This run uses the IHP SG13G2 PDK with a modified .lib file. The gates' delay, capacitance and power values were changed, so the results differ from those of the original IHP SG13G2. The other PDK files (.lef, .gds, wire RC) are unchanged.

`src/rtl/noc_collector_pkg.sv`:
```
// noc_collector_pkg: shared handshake state encoding and packet field layout for the packet collector.
package noc_collector_pkg;
   typedef enum logic {WAIT_REQ = 1'b0, RECEIVE_DATA = 1'b1} state_t;
   localparam int DEF_DATA_W  = 9;
   localparam int DEF_SRC_W   = 6;
   localparam int DEF_ID_W    = 10;
   localparam int DEF_SRC_LSB = DEF_DATA_W;
   localparam int DEF_ID_LSB  = DEF_DATA_W + DEF_SRC_W;
   localparam int DEF_FIELD_W = DEF_ID_LSB + DEF_ID_W;
   function automatic int idLsb(input int dataW, input int srcW);
      return dataW + srcW;
   endfunction
endpackage

```
`src/rtl/collector_fifo.sv`:
```
// collector_fifo: synchronous show-ahead FIFO; the head entry is always visible on dout.
module collector_fifo #(
   parameter int WIDTH = 26,
   parameter int DEPTH = 4
) (
   input  logic                       clk,
   input  logic                       reset,
   input  logic                       push,
   input  logic                       pop,
   input  logic [WIDTH-1:0]           din,
   output logic [WIDTH-1:0]           dout,
   output logic [$clog2(DEPTH):0]     count,
   output logic                       empty,
   output logic                       full
);
   localparam int AW = $clog2(DEPTH);
   localparam int CW = AW + 1;
   logic [WIDTH-1:0] mem [DEPTH];
   logic [AW-1:0] rdPtr, wrPtr;
   assign dout  = mem[rdPtr];
   assign empty = count == '0;
   assign full  = count == CW'(DEPTH);
   always_ff @(posedge clk)
      if (push) mem[wrPtr] <= din;
   // DEPTH is a power of two, so the pointers wrap by plain overflow
   always_ff @(posedge clk or negedge reset)
      if (!reset) begin
         rdPtr <= '0;
         wrPtr <= '0;
         count <= '0;
      end else begin
         if (push) wrPtr <= wrPtr + 1'b1;
         if (pop) rdPtr <= rdPtr + 1'b1;
         count <= count + CW'(push) - CW'(pop);
      end
endmodule

```
`src/rtl/packet_collector.sv`:
```
// packet_collector: router local-port sink with FIFO buffering, per-sender PacketID
// sequence checking and saturating receive/error counters.
module packet_collector
   import noc_collector_pkg::*;
#(
   parameter logic [5:0] ROUTER_ID = 6'b001_010,
   parameter int PACKET_W  = DEF_FIELD_W + 1,
   parameter int DATA_W    = DEF_DATA_W,
   parameter int SRC_W     = DEF_SRC_W,
   parameter int ID_W      = DEF_ID_W,
   parameter int DEPTH     = 4,
   parameter int CNT_W     = 16,
   parameter int SEQ_CHECK = 1
) (
   input  logic                clk,
   input  logic                reset,
   input  logic [PACKET_W-1:0] PacketIn,
   input  logic                ReqUpStr,
   output logic                UpStrFull,
   output logic                GntUpStr,
   output logic [PACKET_W-1:0] PktOut,
   output logic                PktValid,
   input  logic                PktReady,
   output logic [CNT_W-1:0]    RxCount,
   output logic [CNT_W-1:0]    ErrCount,
   output logic                SeqErr,
   output logic [SRC_W-1:0]    ErrSender
);
   localparam int SRC_LSB = DATA_W;
   localparam int ID_LSB  = idLsb(DATA_W, SRC_W);
   localparam int CW      = $clog2(DEPTH) + 1;
   if (PACKET_W < ID_LSB + ID_W || DEPTH < 2 || DEPTH > 64 || (DEPTH & (DEPTH - 1)) != 0
       || $bits(ROUTER_ID) != 6) begin : gBadParams
      $error("packet_collector: illegal parameter set");
   end
   state_t state;
   logic [ID_W-1:0] expTab [2**SRC_W];
   logic [CW-1:0] count, nextCount;
   logic empty, full, capture, pop, mismatch;
   logic [SRC_W-1:0] src;
   logic [ID_W-1:0] pid;
   assign src       = PacketIn[SRC_LSB +: SRC_W];
   assign pid       = PacketIn[ID_LSB +: ID_W];
   assign capture   = state == WAIT_REQ && ReqUpStr && !full;
   assign PktValid  = !empty;
   assign pop       = PktValid && PktReady;
   assign nextCount = count + CW'(capture) - CW'(pop);
   assign mismatch  = SEQ_CHECK != 0 && pid != expTab[src];
   collector_fifo #(.WIDTH(PACKET_W), .DEPTH(DEPTH)) uFifo (
      .clk(clk), .reset(reset), .push(capture), .pop(pop), .din(PacketIn),
      .dout(PktOut), .count(count), .empty(empty), .full(full)
   );
   // RECEIVE_DATA always returns to WAIT_REQ, so the next state is just "captured this edge"
   always_ff @(posedge clk or negedge reset)
      if (!reset) begin
         state     <= WAIT_REQ;
         GntUpStr  <= 1'b0;
         UpStrFull <= 1'b0;
         SeqErr    <= 1'b0;
         RxCount   <= '0;
         ErrCount  <= '0;
         ErrSender <= '0;
         for (int i = 0; i < 2**SRC_W; i++) expTab[i] <= '0;
      end else begin
         state     <= capture ? RECEIVE_DATA : WAIT_REQ;
         GntUpStr  <= capture;
         UpStrFull <= nextCount == CW'(DEPTH);
         SeqErr    <= capture && mismatch;
         if (capture) begin
            expTab[src] <= pid + 1'b1;
            if (!(&RxCount)) RxCount <= RxCount + 1'b1;
            if (mismatch) begin
               ErrSender <= src;
               if (!(&ErrCount)) ErrCount <= ErrCount + 1'b1;
            end
         end
      end
endmodule

```
`config.mk`:
```
export PLATFORM = ihp-sg13g2
export DESIGN_NAME = packet_collector
export DESIGN_NICKNAME = d
export VERILOG_FILES = /design/src/rtl/noc_collector_pkg.sv /design/src/rtl/collector_fifo.sv /design/src/rtl/packet_collector.sv
export SDC_FILE = /design/constraint.sdc
export NUM_CORES = 1
export LEC_CHECK = 0
export ABC_AREA = 1
export BUFFER_PORTS_ARGS = -buffer_cell sg13g2_buf_2
export CORE_UTILIZATION = 65
export DETAILED_ROUTE_END_ITERATION = 7
export GPL_TIMING_DRIVEN = 0
export LIB_FILES = /design/modified/sg13g2_stdcell_typ_1p20V_25C.lib
export PLACE_DENSITY = 0.87
export SLEW_MARGIN = 0
export SYNTH_ARGS = -nofsm -noshare
export SYNTH_HDL_FRONTEND = slang
export SYNTH_HIERARCHICAL = 1
export SYNTH_SLANG_ARGS = --single-unit
```
`constraint.sdc`:
```
create_clock -name clk -period 2.9 [get_ports clk]
set_clock_uncertainty 0.15 [all_clocks]
set_input_delay 0.87 -clock clk [delete_from_list [all_inputs] [get_ports clk]]
set_output_delay 0.87 -clock clk [all_outputs]
set_load 0.02 [all_outputs]
```
`ihp-sg13g2_excerpts/config.mk`:
```
# From ihp-sg13g2/config.mk (excerpt)
# A value set with ?= is a default, which the design's own settings replace.
export DONT_USE_CELLS += \
sg13g2_lgcp_1 \
sg13g2_sighold \
sg13g2_slgcp_1 \
sg13g2_dfrbp_2
export IO_PLACER_V ?= Metal2
export IO_PLACER_H ?= Metal3
export CORE_MARGIN ?= 17.5
export PLACE_DENSITY ?= 0.65
export MIN_ROUTING_LAYER    ?= Metal2
export MAX_ROUTING_LAYER    ?= Metal5
```
`ihp-sg13g2_excerpts/tech.lef`:
```
# From ihp-sg13g2/lef/sg13g2_tech.lef (excerpt)
LAYER Metal2
  TYPE ROUTING ;
  DIRECTION VERTICAL ;
  PITCH 0.48 ;
  WIDTH 0.20 ;
END Metal2
LAYER Metal3
  TYPE ROUTING ;
  DIRECTION HORIZONTAL ;
  PITCH 0.42 ;
  WIDTH 0.20 ;
END Metal3
LAYER Metal4
  TYPE ROUTING ;
  DIRECTION VERTICAL ;
  PITCH 0.48 ;
  WIDTH 0.20 ;
END Metal4
LAYER Metal5
  TYPE ROUTING ;
  DIRECTION HORIZONTAL ;
  PITCH 0.42 ;
  WIDTH 0.20 ;
END Metal5
# From ihp-sg13g2/lef/sg13g2_stdcell.lef (excerpt)
SITE CoreSite
  CLASS CORE ;
  SIZE 0.48 BY 3.78 ;
END CoreSite
```
`ihp-sg13g2_excerpts/setRC.tcl`:
```
# From ihp-sg13g2/setRC.tcl (excerpt)
# Resistance in kohm and capacitance in pF, per um of wire. Final timing uses extracted values instead.
set_layer_rc -layer Metal2 -resistance 2.53519E-03 -capacitance 1.69121E-04
set_layer_rc -layer Metal3 -resistance 1.54329E-03 -capacitance 1.82832E-04
set_layer_rc -layer Metal4 -resistance 6.31424E-04 -capacitance 1.66454E-04
set_layer_rc -layer Metal5 -resistance 6.84051E-04 -capacitance 8.57431E-05
set_wire_rc -signal -resistance 2.07259E-03 -capacitance 1.73072E-04
set_wire_rc -clock -resistance 2.48603E-03 -capacitance 1.44812E-04
```
`ihp-sg13g2_excerpts/modified/cells.lib`:
```
/* modified .lib: these are not the original PDK's values */
/* An excerpt, not the whole library; the values are the modified ones that the flow read. It holds,
   for a selection of cell families, the type with the most total area after synthesis. Some cells
   of the worst setup path after synthesis are included. Some of that path's arcs have their delay
   table, with only the index points near the path's slews and loads. Of an arc's conditions, only
   those that set its delay on the path are kept. The other tables are samples, cut to their first
   index points. Other cells, attributes and tables are omitted. */
/* /design/modified/sg13g2_stdcell_typ_1p20V_25C.lib (modified) */
library (sg13g2_stdcell_typ_1p20V_25C) {
  delay_model : table_lookup;
  capacitive_load_unit (1,pf);
  leakage_power_unit : "1pW";
  time_unit : "1ns";
  voltage_unit : "1V";
  nom_voltage : 1.2;
  power_lut_template (POWER_7x7ds1) {
    variable_1 : input_transition_time;
    variable_2 : total_output_net_capacitance;
  }
  lu_table_template (TIMING_DELAY_7x7ds1) {
    variable_1 : input_net_transition;
    variable_2 : total_output_net_capacitance;
  }
  power_lut_template (passive_POWER_7x1ds1) {
    variable_1 : input_transition_time;
  }
  cell (sg13g2_a21oi_1) {
    area : 9.072;
    cell_leakage_power : 109.898;
    pin (Y) {
      direction : "output";
      function : "!((A1*A2)+B1)";
      timing () {
        related_pin : "B1";
        timing_sense : negative_unate;
        timing_type : combinational;
        when : "(A1 * !A2)";
        cell_rise (TIMING_DELAY_7x7ds1) {
          index_1 ("0.0186, 0.0966");
          index_2 ("0.001, 0.0234");
          values ( \
            "0.0433668, 0.174324", \
            "0.0700447, 0.208857" \
          );
        }
      }
    }
    pin (A1) {
      direction : "input";
      capacitance : 0.00213988;
    }
    pin (A2) {
      direction : "input";
      capacitance : 0.00216514;
    }
    pin (B1) {
      direction : "input";
      capacitance : 0.00204359;
    }
  }
  cell (sg13g2_and2_1) {
    area : 9.072;
    cell_leakage_power : 266.963;
    pin (X) {
      direction : "output";
      function : "(A*B)";
      timing () {
        related_pin : "A";
        timing_sense : positive_unate;
        timing_type : combinational;
        cell_rise (TIMING_DELAY_7x7ds1) {
          index_1 ("0.0186, 0.0966");
          index_2 ("0.001, 0.0234, 0.039");
          values ( \
            "0.0742532, 0.151292, 0.200239", \
            "0.110306, 0.188434, 0.237297" \
          );
        }
      }
    }
    pin (A) {
      direction : "input";
      capacitance : 0.00236458;
    }
    pin (B) {
      direction : "input";
      capacitance : 0.00235859;
    }
  }
  cell (sg13g2_buf_1) {
    area : 7.2576;
    cell_leakage_power : 107.007;
    pin (X) {
      direction : "output";
      function : "A";
    }
    pin (A) {
      direction : "input";
      capacitance : 0.00185598;
    }
  }
  cell (sg13g2_buf_8) {
    area : 23.5872;
    pin (X) {
      direction : "output";
      function : "A";
      timing () {
        related_pin : "A";
        timing_sense : positive_unate;
        timing_type : combinational;
        cell_rise (TIMING_DELAY_7x7ds1) {
          index_1 ("0.0186, 0.0966");
          index_2 ("0.001, 0.1872, 0.312");
          values ( \
            "0.0363158, 0.0836622, 0.112176", \
            "0.060891, 0.109002, 0.137418" \
          );
        }
      }
    }
    pin (A) {
      direction : "input";
      capacitance : 0.00702394;
    }
  }
  cell (sg13g2_dfrbpq_1) {
    area : 48.9888;
    cell_leakage_power : 719.828;
    pin (Q) {
      direction : "output";
      function : "IQ";
      timing () {
        related_pin : "CLK";
        timing_sense : non_unate;
        timing_type : rising_edge;
        cell_rise (TIMING_DELAY_7x7ds1) {
          index_1 ("0.0186, 0.0966");
          index_2 ("0.001, 0.0234");
          values ( \
            "0.154749, 0.21934", \
            "0.191944, 0.257105" \
          );
        }
      }
    }
    pin (CLK) {
      direction : "input";
      capacitance : 0.0026035;
      internal_power () {
        rise_power (passive_POWER_7x1ds1) {
          index_1 ("0.0186, 0.0966");
          values ( \
            "0.0154655, 0.0149247" \
          );
        }
      }
    }
    pin (D) {
      direction : "input";
      capacitance : 0.00133444;
    }
    pin (RESET_B) {
      direction : "input";
      capacitance : 0.00478146;
    }
    ff (IQ,IQN) {
      clear : "RESET_B'";
      clocked_on : "CLK";
      next_state : "D";
    }
  }
  cell (sg13g2_inv_1) {
    area : 5.4432;
    cell_leakage_power : 68.6735;
    pin (Y) {
      direction : "output";
      function : "!(A)";
    }
    pin (A) {
      direction : "input";
      capacitance : 0.00215059;
    }
  }
  cell (sg13g2_inv_2) {
    area : 7.2576;
    pin (Y) {
      direction : "output";
      function : "!(A)";
      timing () {
        related_pin : "A";
        timing_sense : negative_unate;
        timing_type : combinational;
        cell_fall (TIMING_DELAY_7x7ds1) {
          index_1 ("0.0186, 0.0966, 0.174");
          index_2 ("0.001, 0.0468");
          values ( \
            "0.0178219, 0.0738169", \
            "0.0352446, 0.120766", \
            "0.0442511, 0.155726" \
          );
        }
      }
    }
    pin (A) {
      direction : "input";
      capacitance : 0.00425616;
    }
  }
  cell (sg13g2_nand2_1) {
    area : 7.2576;
    cell_leakage_power : 153.554;
    pin (Y) {
      direction : "output";
      function : "!(A*B)";
      timing () {
        related_pin : "B";
        timing_sense : negative_unate;
        timing_type : combinational;
        cell_fall (TIMING_DELAY_7x7ds1) {
          index_1 ("0.0186, 0.0966");
          index_2 ("0.001, 0.0234");
          values ( \
            "0.0382164, 0.139711", \
            "0.0650669, 0.179915" \
          );
        }
      }
      internal_power () {
        related_pin : "B";
        rise_power (POWER_7x7ds1) {
          index_1 ("0.0186, 0.0966");
          index_2 ("0.001, 0.0234, 0.039");
          values ( \
            "0.00345267, 0.00371381, 0.00367013", \
            "0.00318265, 0.00347287, 0.00348206" \
          );
        }
      }
    }
    pin (A) {
      direction : "input";
      capacitance : 0.00227988;
    }
    pin (B) {
      direction : "input";
      capacitance : 0.00235271;
    }
  }
  cell (sg13g2_nor2b_1) {
    area : 9.072;
    cell_leakage_power : 168.033;
    pin (Y) {
      direction : "output";
      function : "!(A+!B_N)";
      timing () {
        related_pin : "A";
        timing_sense : negative_unate;
        timing_type : combinational;
        cell_fall (TIMING_DELAY_7x7ds1) {
          index_1 ("0.0186, 0.0966");
          index_2 ("0.001, 0.0234");
          values ( \
            "0.0227395, 0.076661", \
            "0.0448024, 0.12458" \
          );
        }
      }
    }
    pin (A) {
      direction : "input";
      capacitance : 0.00274807;
    }
    pin (B_N) {
      direction : "input";
      capacitance : 0.00212997;
    }
  }
  cell (sg13g2_o21ai_1) {
    area : 9.072;
    cell_leakage_power : 210.222;
    pin (Y) {
      direction : "output";
      function : "!((A1+A2)*B1)";
      timing () {
        related_pin : "B1";
        timing_sense : negative_unate;
        timing_type : combinational;
        when : "(!A1 * A2)";
        cell_rise (TIMING_DELAY_7x7ds1) {
          index_1 ("0.0186, 0.0966, 0.174");
          index_2 ("0.001, 0.0234");
          values ( \
            "0.0183479, 0.0727041", \
            "0.0349944, 0.103079", \
            "0.0437586, 0.128415" \
          );
        }
      }
      internal_power () {
        related_pin : "B1";
        rise_power (POWER_7x7ds1) {
          index_1 ("0.0186, 0.0966, 0.174");
          index_2 ("0.001, 0.0234, 0.039");
          values ( \
            "0.00322788, 0.00420673, 0.0041922", \
            "0.00293556, 0.00375687, 0.00383114", \
            "0.00321818, 0.00348115, 0.00374105" \
          );
        }
      }
    }
    pin (A1) {
      direction : "input";
      capacitance : 0.00340527;
    }
    pin (A2) {
      direction : "input";
      capacitance : 0.00337401;
    }
    pin (B1) {
      direction : "input";
      capacitance : 0.00324173;
    }
  }
  cell (sg13g2_tiehi) {
    area : 7.2576;
    cell_leakage_power : 98.1317;
    pin (L_HI) {
      direction : "output";
      function : "1";
    }
  }
  cell (sg13g2_xnor2_1) {
    area : 14.5152;
    cell_leakage_power : 192.819;
    pin (Y) {
      direction : "output";
      function : "!(A^B)";
      timing () {
        related_pin : "B";
        timing_sense : non_unate;
        timing_type : combinational;
        cell_rise (TIMING_DELAY_7x7ds1) {
          index_1 ("0.0186, 0.0966, 0.174");
          index_2 ("0.001, 0.0234, 0.039");
          values ( \
            "0.0419546, 0.160387, 0.240507", \
            "0.0671408, 0.192438, 0.272817", \
            "0.0829365, 0.222942, 0.304183" \
          );
        }
      }
    }
    pin (A) {
      direction : "input";
      capacitance : 0.00416012;
    }
    pin (B) {
      direction : "input";
      capacitance : 0.00376535;
    }
  }
}
```
# results with the modified .lib
## Use of the excerpt's cells after synthesis

Instances and area:

| library cell | count | total area (um^2) |
|---|---|---|
| dfrbpq_1 | 792 | 38799.1 |
| o21ai_1 | 917 | 8319.0 |
| nand2_1 | 1109 | 8048.7 |
| buf_1 | 239 | 1734.6 |
| a21oi_1 | 187 | 1696.5 |
| nor2b_1 | 163 | 1478.7 |
| inv_1 | 249 | 1355.4 |
| xnor2_1 | 39 | 566.1 |
| buf_8 | 7 | 165.1 |
| inv_2 | 6 | 43.5 |
| and2_1 | 2 | 18.1 |
| tiehi | 1 | 7.3 |
| types not in the excerpt (16) | 537 | 5277.4 |
| all cells | 4248 | 67509.5 |

## Cell delays on the worst setup path before layout

Ideal clock, no wire load.

| start of the path | value |
|---|---|
| path type | in2reg |
| input arrival | 0.8700 ns |

Arcs:

| library cell | timing arc | edges | slew at the input (ns) | load capacitance (pF) | arc delay (ns) | arrival at the output (ns) |
|---|---|---|---|---|---|---|
| buf_8 | A -> X | rise -> rise | 0.0000 | 0.0268 | 0.0370 | 0.9070 |
| inv_2 | A -> Y | rise -> fall | 0.0169 | 0.0122 | 0.0309 | 0.9379 |
| nand3_1 | A -> Y | fall -> rise | 0.0248 | 0.0022 | 0.0338 | 0.9717 |
| buf_2 | A -> X | rise -> rise | 0.0302 | 0.0119 | 0.0509 | 1.0226 |
| buf_4 | A -> X | rise -> rise | 0.0237 | 0.0269 | 0.0616 | 1.0842 |
| buf_2 | A -> X | rise -> rise | 0.0285 | 0.0282 | 0.0666 | 1.1508 |
| nor2b_1 | A -> Y | rise -> fall | 0.0442 | 0.0020 | 0.0328 | 1.1836 |
| a21oi_1 | B1 -> Y | fall -> rise | 0.0218 | 0.0024 | 0.0529 | 1.2365 |
| nand2_1 | B -> Y | rise -> fall | 0.0474 | 0.0033 | 0.0591 | 1.2956 |
| o21ai_1 | A1 -> Y | fall -> rise | 0.0426 | 0.0024 | 0.0601 | 1.3557 |
| nand2_1 | B -> Y | rise -> fall | 0.0452 | 0.0027 | 0.0553 | 1.4110 |
| nor2_1 | B -> Y | fall -> rise | 0.0358 | 0.0024 | 0.0512 | 1.4622 |
| nand2_1 | B -> Y | rise -> fall | 0.0442 | 0.0038 | 0.0600 | 1.5222 |
| xnor2_1 | B -> Y | fall -> rise | 0.0418 | 0.0045 | 0.0680 | 1.5903 |
| nor2b_1 | B_N -> Y | rise -> rise | 0.0627 | 0.0023 | 0.1025 | 1.6927 |
| nand2_1 | A -> Y | rise -> fall | 0.0417 | 0.0033 | 0.0514 | 1.7442 |
| o21ai_1 | A1 -> Y | fall -> rise | 0.0391 | 0.0054 | 0.0735 | 1.8177 |
| buf_4 | A -> X | rise -> rise | 0.0640 | 0.0266 | 0.0756 | 1.8932 |
| buf_4 | A -> X | rise -> rise | 0.0292 | 0.0356 | 0.0681 | 1.9614 |
| o21ai_1 | A2 -> Y | rise -> fall | 0.0340 | 0.0032 | 0.0372 | 1.9986 |
| o21ai_1 | B1 -> Y | fall -> rise | 0.0354 | 0.0013 | 0.0228 | 2.0214 |

| at the end point | value |
|---|---|
| arrival time | 2.0214 ns |
| required time | 2.6296 ns |
| slack | 0.6083 ns |

# results with the modified .lib
==> metrics.cfg <==
[status]
status=finished with violations
violations=fanout limit, setup timing

[pwr]
powerDensity_nw_per_um2=541
p_leak_uw=3.14
vdd_ir_drop_max_mv=17.9

[timing]
fmax_ghz=0.329
period_share_pct=105
relSlewSlack_pct=85.1
worst_pin_slew_ns=0.373
fin_ws_ns=-0.139
drv_fanout=1
period_needed_ns=3.04
finalHoldViolations=0
setup_violations=22
fin_tns_setup_ns=-2.35
drv_slew=0

[synthesis]
synth_area_um2=67500
ys_seq_area_share_pct=57.5
netlist_instances=4248
synth_most_common_cell=nand2_1
synthTopCellsByArea=dfrbpq_1 (57%), o21ai_1 (12%), nand2_1 (12%), buf_1 (2.6%), a21oi_1 (2.5%)
synth_top_cell_area_share_pct=57.5
yosys-top-cells-count=nand2_1 (1109), o21ai_1 (917), dfrbpq_1 (792)
ys.flop_type=dfrbpq_1
syn_area_per_cell_um2=15.9
synth_top_area_cell=dfrbpq_1
synth_warnings=4
ys_types=28
ys_ff_latch=792

[critical_path]
crit_type=primary input to flip-flop
cpMaxStageDelayCell=o21ai_1
cpPeakStageDelay_ns=0.17
critPathLaunchType=primary input
path_buf_inv=13
worstSetupEndpointType=flip-flop
crit_path_max_fanout=8
cpMostUsedCell=buf_8
cp.required_ns=2.84
crit_arrival_ns=2.98
cpLargestDelayFamily=simple AND/OR/NAND/NOR gates

[global_route]
grt_pass1_wl_um=310000
grt_max_degree=17
grt_util_all_layers_pct=22.1
antenna_found_initial=0
grt_pass1_vias=35200
globalRouteOverflowTotal=0

[detailed_routing]
wl_metal2_um=81400
wl_metal4_um=50200
vias_per_cell=7.89
antenna_left=0
dr.pass1.iters=8
drtIter0Drc=6473
wire_per_inst_um=45.9
vias=39900
routed_wl_um=232000
drc=0
metal3WireLength_um=89700

[floorplanning]
core_region_area_um2=102000
die_w_um=357
initial_core_util_pct=66.1
row_count=84
die-area_um2=128000
ios=98
well_tap_count=0
fp.dieH_um=357

[clocking]
htree_levels=4
cts_buffer_depth=3
cts_sinks=792
postCtsHoldBufs=0
cts_buffers=116
cts_tree=built
ctsRootBufferMaster=buf_16
clock_latency_ns=0.21
path_clk_slew_ns=0.01

[place]
place_worst_setup_slack_ns=-1.30
place_congestion=0.566
port_buffers=97
dpl.hpwl_um=159000

[finish]
n_antenna_cell=0
drive_above_1_share_pct=11.5
fin_nets=5073
area_growth_pct=18.5
n_fill_cell=3499

[min_path]
hold_class=flip-flop to flip-flop

[flow_run]
cap_violations=0

cells by family (layout without fill, tap and decap cells):
kind of cell | Yosys count | after routing | share of synthesized area [%]
simple gates | 1564 | 1564 | 17.8
buf+inv | 623 | 1326 | 6.95
other cells | 1 | 104 | 0.0108
flops | 792 | 792 | 57.5
compound gates | 1220 | 1220 | 16.7
xor+xnor | 48 | 48 | 1.03
flip-flops by register name (all words and copies together) (netlist names), 2 cells and up:
| register | count |
|---|---|
| expTab | 640 |
| uFifo/mem | 104 |
| ErrCount | 16 |
| RxCount | 16 |
| ErrSender | 6 |
| uFifo/count | 3 |
| uFifo/rdPtr | 2 |
| uFifo/wrPtr | 2 |
metrics by stage:
stage / util (%) / total power (uW) / instance area [um2] / cells / hold WS [ns]
after floorplan: - / 29300 / 68300 / 4351 / 0.0968
after global placement: 67.7 / 31200 / 69100 / 4448 / 0.105
after detailed placement: 70.9 / 31400 / 72400 / 4901 / 0.112
after CTS: 77.5 / 42700 / 79200 / 5041 / 0.117
after global routing: 78.3 / 43900 / 80000 / 5054 / 0.126
final: 78.3 / 43300 / 80000 / 5054 / 0.117
cell usage in the layout (no fill, tap or decap), drive strengths merged:
master / instances
a22oi: 115
tiehi: 104
dfrbpq: 792
xnor2: 39
o21ai: 917
nand2b: 4
nand2: 1131
a21oi: 187
nor2: 142
a221oi: 1
xor2: 9
buf: 1067
nand3: 29
nor3: 90
inv: 259
and2: 2
nor2b: 166
tightest hold or removal path: stages, from the launching register on:
cell and delay (ns):
dfrbpq_1 0.18, o21ai_1 0.03, o21ai_1 0.02
worst paths after layout:
check	from	depth (start not counted)	to	slack, ns
setup / recovery	PacketIn[10]	27	ErrCount[7]$_DFFE_PN0P_	-0.14
hold / removal	ErrCount[2]$_DFFE_PN0P_	2	ErrCount[2]$_DFFE_PN0P_	0.12
setup reg to reg	uFifo/count[2]$_DFF_PN0_	15	expTab[313]$_DFFE_PN0P_	0.63
hold reg to reg	ErrCount[2]$_DFFE_PN0P_	2	ErrCount[2]$_DFFE_PN0P_	0.12
max in group asynchronous	reset	7	expTab[552]$_DFFE_PN0P_	1.00
min in group asynchronous	reset	3	uFifo/wrPtr[1]$_DFFE_PN0P_	0.94
where the power goes:
group          total (uW)  internal (uW)  switching, uW
Sequential          26100          25300            821
Combinational        5810           2730           3070
Clock               11400           8220           3140
layer usage:
layer / GRT usage [%] / part of all wire, %
Metal2: 46.2 / 35
Metal3: 33.5 / 39
Metal4: 9.59 / 22
Metal5: 1.18 / 4.7
cell type report:
cell class              instances  area (um2)  share of cell area [%]
multi-input cells            2832       24400                    30.5
inverters                     259        1500                    1.87
plain buffers                 363        3400                    4.25
repair buffers                575        5320                    6.66
clock buffers                 129        5850                    7.32
tie cells                     104         755                   0.944
flip-flops and latches        792       38800                    48.5
timing repair:
action | 4_1_cts | 5_1_grt
setup endpoints to repair | 23 | 22
gates resized for setup | 199 | 118
pin swaps | 38 | 74
setup buffers | 11 | 14
Power figures use the tool's default switching activity.
